[config.mk]
export PLATFORM = asap7
export DESIGN_NAME = register_file_multiport_flat
export DESIGN_NICKNAME = d
export VERILOG_FILES = /design/src/rtl/register_file_multiport_pkg.sv /design/src/rtl/register_file_multiport_if.sv /design/src/rtl/register_file_multiport_clear_sequencer.sv /design/src/rtl/register_file_multiport.sv /design/src/flat_wrapper.sv
export SDC_FILE = /design/constraint.sdc
export NUM_CORES = 1
export LEC_CHECK = 0
export ABC_AREA = 1
export BUFFER_PORTS_ARGS = -buffer_cell BUFx2_ASAP7_75t_R
export CORE_MARGIN = 2
export CORE_UTILIZATION = 23
export CORNER = TC
export CTS_CLUSTER_SIZE = 40
export DETAILED_ROUTE_END_ITERATION = 6
export MAX_ROUTING_LAYER = M5
export PLACE_DENSITY = 0.43
export SETUP_SLACK_MARGIN = 30.0
export SYNTH_ARGS = -nofsm -noshare
export SYNTH_HDL_FRONTEND = slang
export SYNTH_HIERARCHICAL = 1
export SYNTH_MINIMUM_KEEP_SIZE = 0
export SYNTH_SLANG_ARGS = --single-unit
export TNS_END_PERCENT = 5
[constraint.sdc]
# times in ps, capacitances in fF
create_clock -name clock -period 450 [get_ports clock]
set_input_delay 45 -clock clock [delete_from_list [all_inputs] [get_ports clock]]
set_output_delay 45 -clock clock [all_outputs]
set_load 5 [all_outputs]
[src/rtl/register_file_multiport_pkg.sv]
// Shared types and default widths for the multiport register file.
// Sweep FSM states plus the 32 x 32, two-read-port default geometry.
package register_file_pkg;

  typedef enum logic {
    IDLE     = 1'b0,
    CLEARING = 1'b1
  } rf_state_t;

  localparam int DEF_DATA_WIDTH = 32;
  localparam int DEF_ADDR_WIDTH = 5;
  localparam int DEF_READ_PORTS = 2;

endpackage

[src/rtl/register_file_multiport_if.sv]
// Decode/writeback bus of the register file: clear request, write port, read ports.
// Master drives requests and addresses; slave returns status and read data.
interface register_file_multiport_if #(
  parameter int DATA_WIDTH = 32,
  parameter int ADDR_WIDTH = 5,
  parameter int READ_PORTS = 2
);

  logic                             clear;
  logic                             busy;
  logic                             write_enable;
  logic [ADDR_WIDTH-1:0]            write_address;
  logic [DATA_WIDTH-1:0]            write_data;
  logic                             write_dropped;
  logic [READ_PORTS*ADDR_WIDTH-1:0] read_address;
  logic [READ_PORTS*DATA_WIDTH-1:0] read_data;

  modport master (
    output clear, write_enable, write_address, write_data, read_address,
    input  busy, write_dropped, read_data
  );

  modport slave (
    input  clear, write_enable, write_address, write_data, read_address,
    output busy, write_dropped, read_data
  );

endinterface

[src/rtl/register_file_multiport_clear_sequencer.sv]
// Zeroing sweep: one entry per edge after reset or an idle-time clear request.
// Busy for exactly 2**ADDR_WIDTH edges; clear during a sweep is ignored.
module register_file_clear_sequencer
  import register_file_pkg::*;
#(
  parameter int ADDR_WIDTH = DEF_ADDR_WIDTH
) (
  input  logic                  clock,
  input  logic                  reset_n,
  input  logic                  clear_i,
  output logic                  busy_o,
  output logic                  clr_we_o,
  output logic [ADDR_WIDTH-1:0] clr_addr_o
);

  localparam logic [ADDR_WIDTH-1:0] LAST_ADDR = '1;

  rf_state_t             state_q, state_d;
  logic [ADDR_WIDTH-1:0] ptr_q, ptr_d;

  always_ff @(posedge clock or negedge reset_n) begin
    if (!reset_n) begin
      state_q <= CLEARING;
      ptr_q   <= '0;
    end else begin
      state_q <= state_d;
      ptr_q   <= ptr_d;
    end
  end

  always_comb begin
    state_d = state_q;
    ptr_d   = ptr_q;
    case (state_q)
      IDLE: begin
        if (clear_i) begin
          state_d = CLEARING;
          ptr_d   = '0;
        end
      end
      CLEARING: begin
        // Pointer wraps to 0 on the last entry, ready for the next sweep.
        ptr_d = ptr_q + 1'b1;
        if (ptr_q == LAST_ADDR) state_d = IDLE;
      end
      default: state_d = IDLE;
    endcase
  end

  always_comb begin
    busy_o     = (state_q == CLEARING);
    clr_we_o   = (state_q == CLEARING);
    clr_addr_o = ptr_q;
  end

endmodule

[src/rtl/register_file_multiport.sv]
// Register file: one write port, READ_PORTS combinational read ports with write-through bypass.
// Write visible next edge (same cycle via bypass); writes during a sweep are dropped and flagged.
module register_file_multiport
  import register_file_pkg::*;
#(
  parameter int DATA_WIDTH = DEF_DATA_WIDTH,
  parameter int ADDR_WIDTH = DEF_ADDR_WIDTH,
  parameter int READ_PORTS = DEF_READ_PORTS,
  parameter int ZERO_REG   = 1
) (
  input  logic                     clock,
  input  logic                     reset_n,
  register_file_multiport_if.slave bus
);

  localparam int DEPTH = 2 ** ADDR_WIDTH;

  logic [DATA_WIDTH-1:0] mem_q [DEPTH];
  logic                  busy;
  logic                  seq_we;
  logic [ADDR_WIDTH-1:0] seq_addr;
  logic                  zero_wr;
  logic                  user_wr;
  logic                  dropped_q, dropped_d;

  register_file_clear_sequencer #(
    .ADDR_WIDTH (ADDR_WIDTH)
  ) u_clear_seq (
    .clock      (clock),
    .reset_n    (reset_n),
    .clear_i    (bus.clear),
    .busy_o     (busy),
    .clr_we_o   (seq_we),
    .clr_addr_o (seq_addr)
  );

  assign zero_wr = (ZERO_REG != 0) && (bus.write_address == '0);
  assign user_wr = bus.write_enable && !bus.clear && !busy;

  // Storage is deliberately unreset; the sweep zeroes it after reset.
  always_ff @(posedge clock) begin
    if (seq_we) begin
      mem_q[seq_addr] <= '0;
    end else if (user_wr && !zero_wr) begin
      mem_q[bus.write_address] <= bus.write_data;
    end
  end

  assign dropped_d = bus.write_enable && (busy || bus.clear) && !zero_wr;

  always_ff @(posedge clock or negedge reset_n) begin
    if (!reset_n) dropped_q <= 1'b0;
    else          dropped_q <= dropped_d;
  end

  assign bus.busy          = busy;
  assign bus.write_dropped = dropped_q;

  for (genvar p = 0; p < READ_PORTS; p++) begin : g_rd
    logic [ADDR_WIDTH-1:0] ra;
    logic [DATA_WIDTH-1:0] rd;

    assign ra = bus.read_address[p*ADDR_WIDTH +: ADDR_WIDTH];

    always_comb begin
      rd = mem_q[ra];
      if (busy) begin
        rd = '0;
      end else if ((ZERO_REG != 0) && (ra == '0)) begin
        rd = '0;
      end else if (bus.write_enable && !bus.clear && (bus.write_address == ra)) begin
        rd = bus.write_data;
      end
    end

    assign bus.read_data[p*DATA_WIDTH +: DATA_WIDTH] = rd;
  end

endmodule

[src/flat_wrapper.sv]
// flat-port wrapper written by rule: the top's interface ports become plain ports
module register_file_multiport_flat import register_file_pkg::*;
#(
  parameter int DATA_WIDTH = DEF_DATA_WIDTH,
  parameter int ADDR_WIDTH = DEF_ADDR_WIDTH,
  parameter int READ_PORTS = DEF_READ_PORTS,
  parameter int ZERO_REG   = 1
)
  (clock, reset_n, bus_clear, bus_write_enable, bus_write_address, bus_write_data, bus_read_address, bus_busy, bus_write_dropped, bus_read_data);
  register_file_multiport_if #(.DATA_WIDTH(DATA_WIDTH), .ADDR_WIDTH(ADDR_WIDTH), .READ_PORTS(READ_PORTS)) bus_i ();
  input  logic clock;
  input  logic reset_n;
  input wire logic [$bits(bus_i.clear)-1:0] bus_clear;
  input wire logic [$bits(bus_i.write_enable)-1:0] bus_write_enable;
  input wire logic [$bits(bus_i.write_address)-1:0] bus_write_address;
  input wire logic [$bits(bus_i.write_data)-1:0] bus_write_data;
  input wire logic [$bits(bus_i.read_address)-1:0] bus_read_address;
  output wire logic [$bits(bus_i.busy)-1:0] bus_busy;
  output wire logic [$bits(bus_i.write_dropped)-1:0] bus_write_dropped;
  output wire logic [$bits(bus_i.read_data)-1:0] bus_read_data;
  assign bus_i.clear = bus_clear;
  assign bus_i.write_enable = bus_write_enable;
  assign bus_i.write_address = bus_write_address;
  assign bus_i.write_data = bus_write_data;
  assign bus_i.read_address = bus_read_address;
  assign bus_busy = bus_i.busy;
  assign bus_write_dropped = bus_i.write_dropped;
  assign bus_read_data = bus_i.read_data;
  register_file_multiport #(.DATA_WIDTH(DATA_WIDTH), .ADDR_WIDTH(ADDR_WIDTH), .READ_PORTS(READ_PORTS), .ZERO_REG(ZERO_REG)) u_core (.clock(clock), .reset_n(reset_n), .bus(bus_i));
endmodule
[asap7_excerpts/config.mk]
# From asap7/config.mk (excerpt)
# The design's config.mk overrides what is set with ?=.
export DONT_USE_CELLS          = *x1p*_ASAP7* *xp*_ASAP7*
export DONT_USE_CELLS          += SDF* ICG*
export IO_PLACER_H             ?= M4
export IO_PLACER_V             ?= M5
export MIN_ROUTING_LAYER       ?= M2
export MIN_CLK_ROUTING_LAYER   ?= M4
export MAX_ROUTING_LAYER       ?= M7
[asap7_excerpts/tech.lef]
# From asap7/lef/asap7_tech_1x_201209.lef (excerpt)
LAYER M2
  TYPE ROUTING ;
  DIRECTION HORIZONTAL ;
  WIDTH 0.018 ;
  PITCH 0.045 0.036 ;
END M2
LAYER M3
  TYPE ROUTING ;
  DIRECTION VERTICAL ;
  PITCH 0.036 ;
  WIDTH 0.018 ;
END M3
LAYER M4
  TYPE ROUTING ;
  DIRECTION HORIZONTAL ;
  PITCH 0.048 ;
  WIDTH 0.024 ;
END M4
LAYER M5
  TYPE ROUTING ;
  DIRECTION VERTICAL ;
  PITCH 0.048 ;
  WIDTH 0.024 ;
END M5
LAYER M6
  TYPE ROUTING ;
  DIRECTION HORIZONTAL ;
  PITCH 0.064 ;
  WIDTH 0.032 ;
END M6
LAYER M7
  TYPE ROUTING ;
  DIRECTION VERTICAL ;
  PITCH 0.064 ;
  WIDTH 0.032 ;
  TYPE ROUTING ;
  DIRECTION VERTICAL ;
END M7
# From asap7/lef/asap7sc7p5t_28_R_1x_220121a.lef (excerpt)
SITE asap7sc7p5t
  CLASS CORE ;
  SIZE 0.054 BY 0.270 ;
END asap7sc7p5t
[asap7_excerpts/setRC.tcl]
# From asap7/setRC.tcl (excerpt)
# kohm/um and fF/um, for estimates until the routed wires are extracted.
set_layer_rc -layer M2 -resistance 4.62311E-02 -capacitance 1.84542E-01
set_layer_rc -layer M3 -resistance 3.63251E-02 -capacitance 1.53955E-01
set_layer_rc -layer M4 -resistance 2.03083E-02 -capacitance 1.89434E-01
set_layer_rc -layer M5 -resistance 1.93005E-02 -capacitance 1.71593E-01
set_layer_rc -layer M6 -resistance 1.18619E-02 -capacitance 1.76146E-01
set_layer_rc -layer M7 -resistance 1.25311E-02 -capacitance 1.47030E-01
set_wire_rc -signal -resistance 3.23151E-02 -capacitance 1.73323E-01
set_wire_rc -clock -resistance 5.13971E-02 -capacitance 1.44549E-01
[asap7_excerpts/cells.lib]
/* An excerpt, not the whole library; the values are those that the flow read. It holds, for a
   selection of cell families, the type with the most instances after synthesis of the first run. It
   also covers part of the worst setup path after synthesis of the first run. Delay tables are given
   for some arcs of that path. Units and nominal conditions, the same in each file, are given once.
   Other cells, attributes and tables are omitted. */
/* asap7/lib/NLDM/asap7sc7p5t_INVBUF_RVT_TT_nldm_220122.lib.gz */
library (asap7sc7p5t_INVBUF_RVT_TT_nldm_211120) {
  delay_model : table_lookup;
  capacitive_load_unit (1,ff);
  leakage_power_unit : "1pW";
  time_unit : "1ps";
  voltage_unit : "1V";
  nom_temperature : 25;
  nom_voltage : 0.7;
  operating_conditions (PVT_0P7V_25C) {
    process : 1;
    temperature : 25;
    voltage : 0.7;
  }
  cell (INVx1_ASAP7_75t_R) {
    area : 0.04374;
    leakage_power () {
      value : 51.1588;
    }
    pin (Y) {
      direction : output;
      function : "!A";
    }
    pin (A) {
      direction : input;
      capacitance : 0.619928;
    }
  }
}
/* asap7/lib/NLDM/asap7sc7p5t_OA_RVT_TT_nldm_211120.lib.gz */
library (asap7sc7p5t_OA_RVT_TT_nldm_211120) {
  cell (OAI21x1_ASAP7_75t_R) {
    area : 0.11664;
    leakage_power () {
      value : 140.085;
    }
    pin (Y) {
      direction : output;
      function : "(!A1 * !A2) + (!B)";
    }
    pin (A1) {
      direction : input;
      capacitance : 1.1124;
    }
    pin (A2) {
      direction : input;
      capacitance : 0.952497;
    }
    pin (B) {
      direction : input;
      capacitance : 1.25069;
    }
  }
}
/* asap7/lib/NLDM/asap7sc7p5t_SEQ_RVT_TT_nldm_220123.lib */
library (asap7sc7p5t_SEQ_RVT_TT_nldm_220123) {
  cell (DFFHQNx1_ASAP7_75t_R) {
    area : 0.2916;
    leakage_power () {
      value : 229.737;
    }
    pin (QN) {
      direction : output;
      function : "IQN";
    }
    pin (CLK) {
      direction : input;
      capacitance : 0.474736;
    }
    pin (D) {
      direction : input;
      capacitance : 0.558822;
    }
    ff (IQN,IQNN) {
      clocked_on : "CLK";
      next_state : "!D";
    }
  }
}
/* asap7/lib/NLDM/asap7sc7p5t_SIMPLE_RVT_TT_nldm_211120.lib.gz */
library (asap7sc7p5t_SIMPLE_RVT_TT_nldm_211120) {
  lu_table_template (delay_template_7x7_x1) {
    variable_1 : input_net_transition;
    variable_2 : total_output_net_capacitance;
  }
  cell (NAND2x1_ASAP7_75t_R) {
    area : 0.08748;
    leakage_power () {
      value : 91.2355;
    }
    pin (Y) {
      direction : output;
      function : "(!A) + (!B)";
      timing () {
        related_pin : "A";
        timing_sense : negative_unate;
        timing_type : combinational;
        cell_rise (delay_template_7x7_x1) {
          index_1 ("5, 10, 20, 40, 80, 160, 320");
          index_2 ("0.72, 1.44, 2.88, 5.76, 11.52, 23.04, 46.08");
          values ( \
            "10.3771, 13.3413, 19.1228, 30.5845, 53.379, 98.8811, 189.833", \
            "12.0925, 15.154, 20.9162, 32.3863, 55.2153, 100.62, 191.583", \
            "15.7507, 18.7545, 24.5881, 36.0576, 58.8838, 104.254, 195.214", \
            "21.3315, 25.3203, 32.1452, 43.7216, 66.2966, 111.945, 202.613", \
            "29.1912, 34.8475, 43.9521, 58.3469, 81.6269, 126.7, 217.199", \
            "40.4332, 48.1528, 60.5689, 80.4883, 110.823, 157.212, 247.532", \
            "57.4361, 67.6185, 84.5849, 111.54, 153.242, 214.379, 309.309" \
          );
        }
      }
    }
    pin (A) {
      direction : input;
      capacitance : 0.990183;
    }
    pin (B) {
      direction : input;
      capacitance : 0.990331;
    }
  }
  cell (NOR2x1_ASAP7_75t_R) {
    area : 0.08748;
    pin (Y) {
      direction : output;
      function : "(!A * !B)";
      timing () {
        related_pin : "B";
        timing_sense : negative_unate;
        timing_type : combinational;
        cell_fall (delay_template_7x7_x1) {
          index_1 ("5, 10, 20, 40, 80, 160, 320");
          index_2 ("0.72, 1.44, 2.88, 5.76, 11.52, 23.04, 46.08");
          values ( \
            "7.43746, 9.9339, 14.7059, 24.0768, 42.7838, 80.1094, 154.764", \
            "9.06089, 11.5417, 16.4448, 25.7787, 44.5342, 81.8424, 156.466", \
            "11.6821, 14.8341, 19.867, 29.299, 48.0189, 85.2409, 159.968", \
            "15.2783, 19.5744, 26.2043, 36.3938, 55.0684, 92.5107, 166.811", \
            "20.1884, 25.9605, 35.1044, 48.7026, 69.7167, 107.044, 181.205", \
            "26.9752, 34.8514, 47.2917, 66.0905, 94.0984, 135.964, 210.14", \
            "36.3657, 47.0843, 63.6853, 89.4632, 127.108, 184.665, 268.804" \
          );
        }
      }
    }
    pin (A) {
      direction : input;
      capacitance : 1.00136;
    }
    pin (B) {
      direction : input;
      capacitance : 1.01718;
    }
  }
}
# Use of the excerpt's cells after synthesis of the first run
# synth_cell_usage
lib_cell	n	area_um2
NAND2x1	1976	172.860
OAI21x1	1421	165.745
INVx1	1071	46.846
DFFHQNx1	1024	298.598
NOR2x1	280	24.494
other types (30)	4188	471.503
all cells	9960	1180.047

# Cell delays on the worst setup path before layout of the first run
# Ideal clock, no wire load.
# synth_launch
path_type	reg-to-reg
launch_clk_at_ps	0.0
# synth_path_arcs
lib_cell	pins	edge_in_out	input_slew_ps	load_fF	cell_delay_ps
DFFASRHQNx1	CLK->QN	rise->fall	0.0	2.34	62.1
BUFx12f	A->Y	fall->fall	34.3	10.21	27.7
INVx2	A->Y	fall->rise	12.2	9.41	25.0
BUFx2	A->Y	rise->rise	43.0	1.64	28.6
NOR2x1	B->Y	rise->fall	12.6	1.57	12.9
INVx1	A->Y	fall->rise	23.7	2.05	18.9
NOR2x2	B->Y	rise->fall	23.6	5.85	21.3
BUFx3	A->Y	fall->fall	28.3	8.40	33.7
NAND3x1	C->Y	fall->rise	23.5	2.04	26.4
NAND2x2	B->Y	rise->fall	32.4	9.44	27.0
NAND3x1	B->Y	fall->rise	36.5	3.30	34.3
BUFx3	A->Y	rise->rise	48.0	9.19	38.5
BUFx3	A->Y	rise->rise	31.6	11.12	37.4
OAI21x1	A1->Y	rise->fall	36.7	0.95	13.5
NAND2x1	A->Y	fall->rise	16.9	0.56	14.0
# synth_capture
t_arrival_ps	421.3
required_ps	429.4
path_slack_ps	8.0

==> metrics.txt, run 1 <==
htree depth=3; synthesized area per cell=0.118 um^2; Max clock buf depth=4; f_max=2090 MHz; vias in the first global route=79600; Final HPWL DP=27900 um; M3 Wirelength=21200 um; slowest cell on the critical path=DFFASRHQNx1; routed wl M4=3510 um; largest family of logic cells by synthesized area=compound AO/OA/AOI/OAI gates; VDD IR max=6.36 mV; grt ovf=0; worst skew pair latency=117 ps; drt pass-1 iters=7; DR WL/cell=4.00 um; area of all sequential standard cells=301 um^2; clock root buffer master=BUFx16f; buffers and inverters on the worst path=7; critical path, cell by cell=INVx3 -> BUFx3 -> NOR2x2 -> INVx2 -> NOR2x2 -> BUFx12f -> BUFx3 -> AOI21x1 -> OAI21x1 -> NOR2x2 -> BUFx12f -> BUFx24 -> NAND3x1 -> NAND2x1; startpoint class of the critical path=register; setup TNS=-431 ps; CP Class=reg -> reg; CP arrival=588 ps; FP Rows=264; fin. max-slew vios=7; final hold slack=27.7 ps; CTS clk-pin slew, worst paths=17 ps; GR Util All Layers=11.3%; routed vias/inst=8.49; Hold Vio Cnt, Final=0; fillers=22000; relative slew slack=-1.38%; cell count after synthesis=9960; core area=0.00510 mm^2; Post-route DRC=0; Setup violations, final=45; max cap viols=0; post-synthesis adder-cell area fraction=0%; post-synthesis compound-gate area fraction=31.9%; I/O Pins=117; Antenna Nets Post-Route=0; main flop type after synthesis=DFFHQNx1; HP Class=in -> reg; Die Ht=75.6 um; worst-margin pin slew=324 ps; status=finished with violations; share of cells above drive strength 1=20.3%; min Tclk post-route=479 ps; failing checks=max-slew violations, negative setup slack; Initial Util=23.1%; post-route setup slack=-28.7 ps; register area share after synthesis=25.5%; largest net degree at the start of global routing=69; CTS tree=done; largest fanout on the critical path=31; crit-path leading delay family=buffers and inverters; Syn-to-layout area delta=12.4%; GPL Wtd Cong=0.623; CP most frequent cell=NOR2x2; Clock Skews=7.76 ps; fin nets=10100; Cell Area, Synth=0.00118 mm^2; Synth async-reset ratio=0.679%; cts bufs inserted=73; YS warnings=34; crit end category=register; Die Area=0.00572 mm^2; area of the multi-input gates=770 um^2; IO Port Bufs=116; Critical Path Max Stage Delay=67 ps; PwrDens=10300 mW/mm^2; ANT cells=0; Lkg Pwr=1.21 uW; total number of vias=92300; xor/xnor share of the synthesized area=0.109%; Data required, critical path=559 ps; detailed-routing wirelength on M2=17800 um; first-iteration detailed-routing DRC count=1095; Clock Sink Count=1031; Design Power=13600 uW; RSZ-0062 raised after global routing=true; first-pass GRT wire length=58400 um; die width=75.6 um; simple-gate share of the synthesized area=31.7%; routed wire length=43400 um; final period utilization=106%; Synth cell types=35; flip-flop and latch count after synthesis=1031
-- cell usage in the layout, fill, tap and decap left out, drive strengths merged, types with 7 or more instances in the layout --
cell       instances
NAND2           1982
OAI21           1421
BUF             1106
INV             1087
DFFHQN          1024
NAND3           1001
AOI21            879
OA21             600
AO21             512
NOR2             291
AND2              89
NOR3              28
AND3              16
XNOR2              8
OAI22              8
DFFASRHQN          7
TIEHI              7
-- worst min-delay path, delay by kind of cell --
kind | cells | cell delay, ps
buf+inv | 4 | 76
simple gates | 3 | 42
-- synth_stat cells, types with 2 or more instances --
library cell / n / share of area [%]
AND4x1: 2 / 0.017
BUFx6f: 2 / 0.025
BUFx5: 14 / 0.14
AO22x1: 2 / 0.022
NOR3x1: 28 / 0.38
AOI21x1: 879 / 8.7
NAND2x2: 6 / 0.074
OAI21x1: 1421 / 14
BUFx2: 715 / 4.4
AOI211x1: 2 / 0.030
DFFHQNx1: 1024 / 25
NOR2x1: 280 / 2.1
BUFx3: 212 / 1.6
AND2x2: 89 / 0.66
AND3x1: 15 / 0.11
NAND3x1: 1000 / 14
BUFx4: 35 / 0.30
AO21x1: 511 / 3.8
OAI22x1: 8 / 0.099
NOR2x2: 10 / 0.12
INVx2: 9 / 0.044
BUFx4f: 24 / 0.24
TIEHIx1: 2 / 0.0074
NAND2x1: 1976 / 15
DFFASRHQNx1: 7 / 0.22
OR3x1: 2 / 0.015
OA21x2: 600 / 5.2
INVx1: 1071 / 4.0
XNOR2x2: 8 / 0.11
-- sequential cells by signal, summed over array words and instances (netlist names) --
signal,cells
u_core/u_clear_seq/busy_o,1
u_core/u_clear_seq/clr_addr_o,5
u_core/bus.write_dropped,1
u_core/mem_q,1024
-- layer usage --
| metal | GRT usage [%] | up-vias | share of wire [%] |
|---|---|---|---|
| M7 | - | - | 0 |
| M2 | 20.6 | 54600 | 41 |
| M4 | 1.98 | 427 | 8.1 |
| M1 | - | 32300 | - |
| M6 | - | 0 | 0 |
| M5 | 1.21 | 0 | 2.1 |
| M3 | 18.0 | 4925 | 49 |
-- timing repair --
| item | in CTS | in global routing |
|---|---|---|
| endpoints found under the hold margin | 129 | 0 |
| gates cloned | 0 | 25 |
| resized for setup | 289 | 354 |
| setup endpoints to repair | 296 | 1041 |
| setup buffers | 11 | 105 |
| pin swaps | 92 | 262 |
| hold buffers | 26 | 0 |
-- worst paths after layout --
path	start	to	slack [ps]	cells after the start
setup / recovery	u_core/u_clear_seq/busy_o$_DFF_PN1_	u_core/mem_q[25][8]$_DFFE_PP_	-29	14
hold / removal	bus_write_data[24]	u_core/mem_q[8][24]$_DFFE_PP_	28	7
setup reg to reg	u_core/u_clear_seq/busy_o$_DFF_PN1_	u_core/mem_q[25][8]$_DFFE_PP_	-29	14
hold reg to reg	u_core/mem_q[0][9]$_DFFE_PP_	u_core/mem_q[0][9]$_DFFE_PP_	56	1
max in group asynchronous	reset_n	u_core/u_clear_seq/busy_o$_DFF_PN1_	361	8
min in group asynchronous	reset_n	u_core/bus.write_dropped$_DFF_PN0_	47	8
-- stage by stage --
step,instances,util [%],cell area [um^2],worst slack (ps)
floorplan,9965,-,1180,28.8
global placement,10600,24.1,1230,-21.0
detailed placement,10600,24.1,1230,-20.3
CTS,10700,25.2,1290,-9.79
global route,10900,26.0,1330,-41.3
finish,10900,26.0,1330,-28.7
-- power by group --
group | switching [uW] | internal [uW] | total (uW)
Combinational | 5100 | 2350 | 7450
Sequential | 126 | 3050 | 3180
Clock | 1150 | 1830 | 2970
Total | 6370 | 7230 | 13600
-- cells by family after synthesis --
kind of cell	after synthesis
other cells	2
simple gates	3411
buf+inv	2083
flops	1031
xor+xnor	8
compound gates	3425
-- cell type report --
cell class / count / share of cell area, %
multi-input combinational: 6845 / 58.1
inverter: 1080 / 3.68
clock buffer: 117 / 2.80
timing repair inverter: 1 / 0.00659
sequential: 1031 / 22.7
tap: 794 / 1.74
timing repair buffer: 989 / 10.9
clock inverter: 7 / 0.0670
tie: 7 / 0.0231
Note: power is estimated with default switching activity, not from simulation.
==> inputs of run 2 (changes only) <==
- clock period: 450 -> 480 ps (I/O delays scaled with it)
==> run 2 against run 1 <==
Net effect:
- the flow finishes with violations (negative setup slack)
- power down 13%
- largest cell class unchanged
- sequential cell count did not move
- sequential power shrank 6.3%
- largest power group unchanged
- critical endpoint is now u_core/mem_q[15][8]$_DFFE_PP_
- clock skew grew 6.0 ps
==> metrics.txt, run 2 (synthesized netlist as in run 1, its figures left out) <==
clock root buffer master=BUFx16f; Final HPWL DP=27500 um (-1.3%); routed vias/inst=8.58 (+1.1%); Reg2Reg Depth=12 (-2); routed wire length=42900 um (-1.3%); ANT cells=0 (unchanged); Max clock buf depth=4 (unchanged); DR WL/cell=3.99 um (about the same); grt ovf=0 (unchanged); Lkg Pwr=1.10 uW (-9.4%); routed wl M4=2920 um (-17%); Post-route DRC=0 (unchanged); drt pass-1 iters=7 (unchanged); area of the multi-input gates=756 um^2 (-1.9%); GR Util All Layers=11.2% (-0.057 points); GR Util M2=21.0% (+0.44 points); worst r2r src=u_core/u_clear_seq/busy_o$_DFF_PN1_; Largest register FFs=1024 (unchanged); GPL Wtd Cong=0.627 (+0.64%); M3 Track Usage GR=18.1% (+0.092 points); fillers=21800 (-0.80%); Pint=6090 uW (-16%); crit-path leading delay family=simple AND/OR/NAND/NOR gates; core area=0.00510 mm^2 (unchanged); Clock Sink Count=1031 (unchanged); HP Class=in -> reg; worst-margin pin slew=266 ps (-58.3 ps); first-iteration detailed-routing DRC count=1130 (+3.2%); fin nets=9941 (-1.4%); largest net degree at the start of global routing=64 (-7.2%); IO Port Bufs=116 (unchanged); vias in the first global route=78900 (-0.78%); VDD IR max=6.46 mV (+1.6%); CP startpoint=u_core/u_clear_seq/busy_o$_DFF_PN1_; failing checks=negative setup slack; f_max=2050 MHz (-1.7%); clock power share=24.4% (+2.5 points); Final Cell Area=0.00127 mm^2 (-4.4%); Clock Skews=13.7 ps (+5.99 ps); RSZ-0062 raised after global routing=true; htree depth=3 (unchanged); crit end category=register; Die Area=0.00572 mm^2 (unchanged); most frequent cells in the layout=1973 x NAND2x1, 1421 x OAI21x1, 1058 x INVx1, 1024 x DFFHQNx1, 978 x NAND3x1; first-pass GRT wire length=58100 um (-0.44%); share of cells above drive strength 1=17.6% (-2.7 points); largest fanout on the critical path=54 (+74%); worst r2r dst=u_core/mem_q[15][8]$_DFFE_PP_; Data required, critical path=591 ps (+32 ps); FP Rows=264 (unchanged); final hold slack=23.3 ps (-4.46 ps); Setup violations, final=17 (-62%); Hold Vio Cnt, Final=0 (unchanged); detailed-routing wirelength on M2=18000 um (+1.1%); post-route setup slack=-7.00 ps (+21.7 ps); commonest non-fill, non-tap cell in the layout=NAND2x1; max cap viols=0 (unchanged); area of all sequential standard cells=301 um^2 (unchanged); Hold Startpoint=bus_write_data[15]; fin. max-slew vios=0 (-7); WHS Path Cells=5 (-2); total number of vias=92100 (-0.18%); placed cell areas=0.00121 mm^2 (-1.8%); Antenna Nets Post-Route=0 (unchanged); Critical Path Max Stage Delay=65 ps (about the same); status=finished with violations; total net switching power=5680 uW (-11%); grt M4 use=1.25% (-0.73 points); CTS tree=done; buffers and inverters on the worst path=5 (-2); largest register by flop count=u_core/mem_q; critical path, cell by cell=INVx2 -> BUFx3 -> NOR2x2 -> INVx2 -> NOR2x2 -> NAND2x2 -> BUFx4f -> OAI21x1 -> NOR2x2 -> BUFx10 -> NAND3x1 -> NAND2x1; min Tclk post-route=487 ps (+8.30 ps); CP Class=reg -> reg; relative slew slack=16.8% (+18 points); startpoint class of the critical path=register; CP arrival=598 ps (+10 ps); Die Ht=75.6 um (unchanged); M3 Wirelength=21200 um (-0.25%); cts bufs inserted=74 (+1.4%); Hold EP=u_core/mem_q[23][15]$_DFFE_PP_; gr busiest metal=M2; I/O Pins=117 (unchanged); CP most frequent cell=NOR2x2; PwrDens=9280 mW/mm^2 (-9.5%); r2r setup slk=-7 ps (+22 ps); Syn-to-layout area delta=7.48%; final period utilization=101% (-4.9 points); CTS clk-pin slew, worst paths=22 ps (+5 ps); switch share=48.2% (+1.4 points); slowest cell on the critical path=NAND3x1; sequential power share=25.3% (+1.9 points); Initial Util=23.1% (unchanged); die width=75.6 um (unchanged); Comb pwr share=50.3% (-4.5 points); worst skew pair latency=122 ps (+5 ps)
==> run 2: worst max path at each step <==
stage | slack (ps) | endpoint | cells after the start
2_1_floorplan | 38 | u_core/mem_q[2][22]$_DFFE_PP_ | 14
3_3_place_gp | -22 | bus_read_data[57] | 9
3_5_place_dp | -28 | bus_read_data[57] | 9
4_1_cts | 1 | bus_read_data[2] | 6
5_1_grt | -25 | u_core/mem_q[27][3]$_DFFE_PP_ | 12
6_report | -7 | u_core/mem_q[15][8]$_DFFE_PP_ | 12
==> run 2: power by group through the flow <==
stage / Clock, uW / Combinational, uW / Sequential (uW)
5_1_grt: 2980 / 6070 / 2980
2_1_floorplan: 0 / 4150 / 3050
3_3_place_gp: 0 / 5620 / 3060
4_1_cts: 2900 / 5680 / 2980
6_report: 2870 / 5920 / 2980
3_5_place_dp: 0 / 5630 / 3060
==> run 2: layout make-up <==
cell class	count	area share [%]
clock buffers	119	3.06
clock inverters	8	0.103
inverters	1080	3.81
multi-input cells	6844	59.6
flip-flops and latches	1031	23.8
well taps	794	1.83
tie cells	7	0.0241
repair buffers	850	7.85
repair inverters	2	0.0138
==> run 2: timing repair <==
item | CTS | global route
hold buffers | 24 | 0
endpoints found under the setup margin | 286 | 1050
hold endpoints to repair | 29 | 0
setup buffers | 8 | 81
pin swaps | 0 | 24
cloned | 0 | 13
gates resized for setup | 33 | 145
==> run 2: tightest hold or removal path, delay by kind of cell <==
family / cells / cell delay [ps]
simple gates: 3 / 57
buf+inv: 2 / 51
==> run 2: through the flow <==
step                      std cells  TNS, ps  setup slack [ps]  utilization (%)  total power [uW]
after floorplan                9965        0              38.0                -              7200
after global placement        10500     -249             -22.0             23.7              8680
after detailed placement      10500     -416             -28.3             23.7              8690
after CTS                     10600        0              1.31             24.5             11600
after global routing          10700     -489             -24.8             24.9             12000
final                         10700    -64.1             -7.00             24.9             11800
==> run 2: layer usage <==
metal | part of all wire, % | vias to the layer above
M7 | 0 | -
M6 | 0 | 0
M5 | 1.8 | 0
M4 | 6.8 | 387
M3 | 49 | 4976
M2 | 42 | 54600
M1 | - | 32200
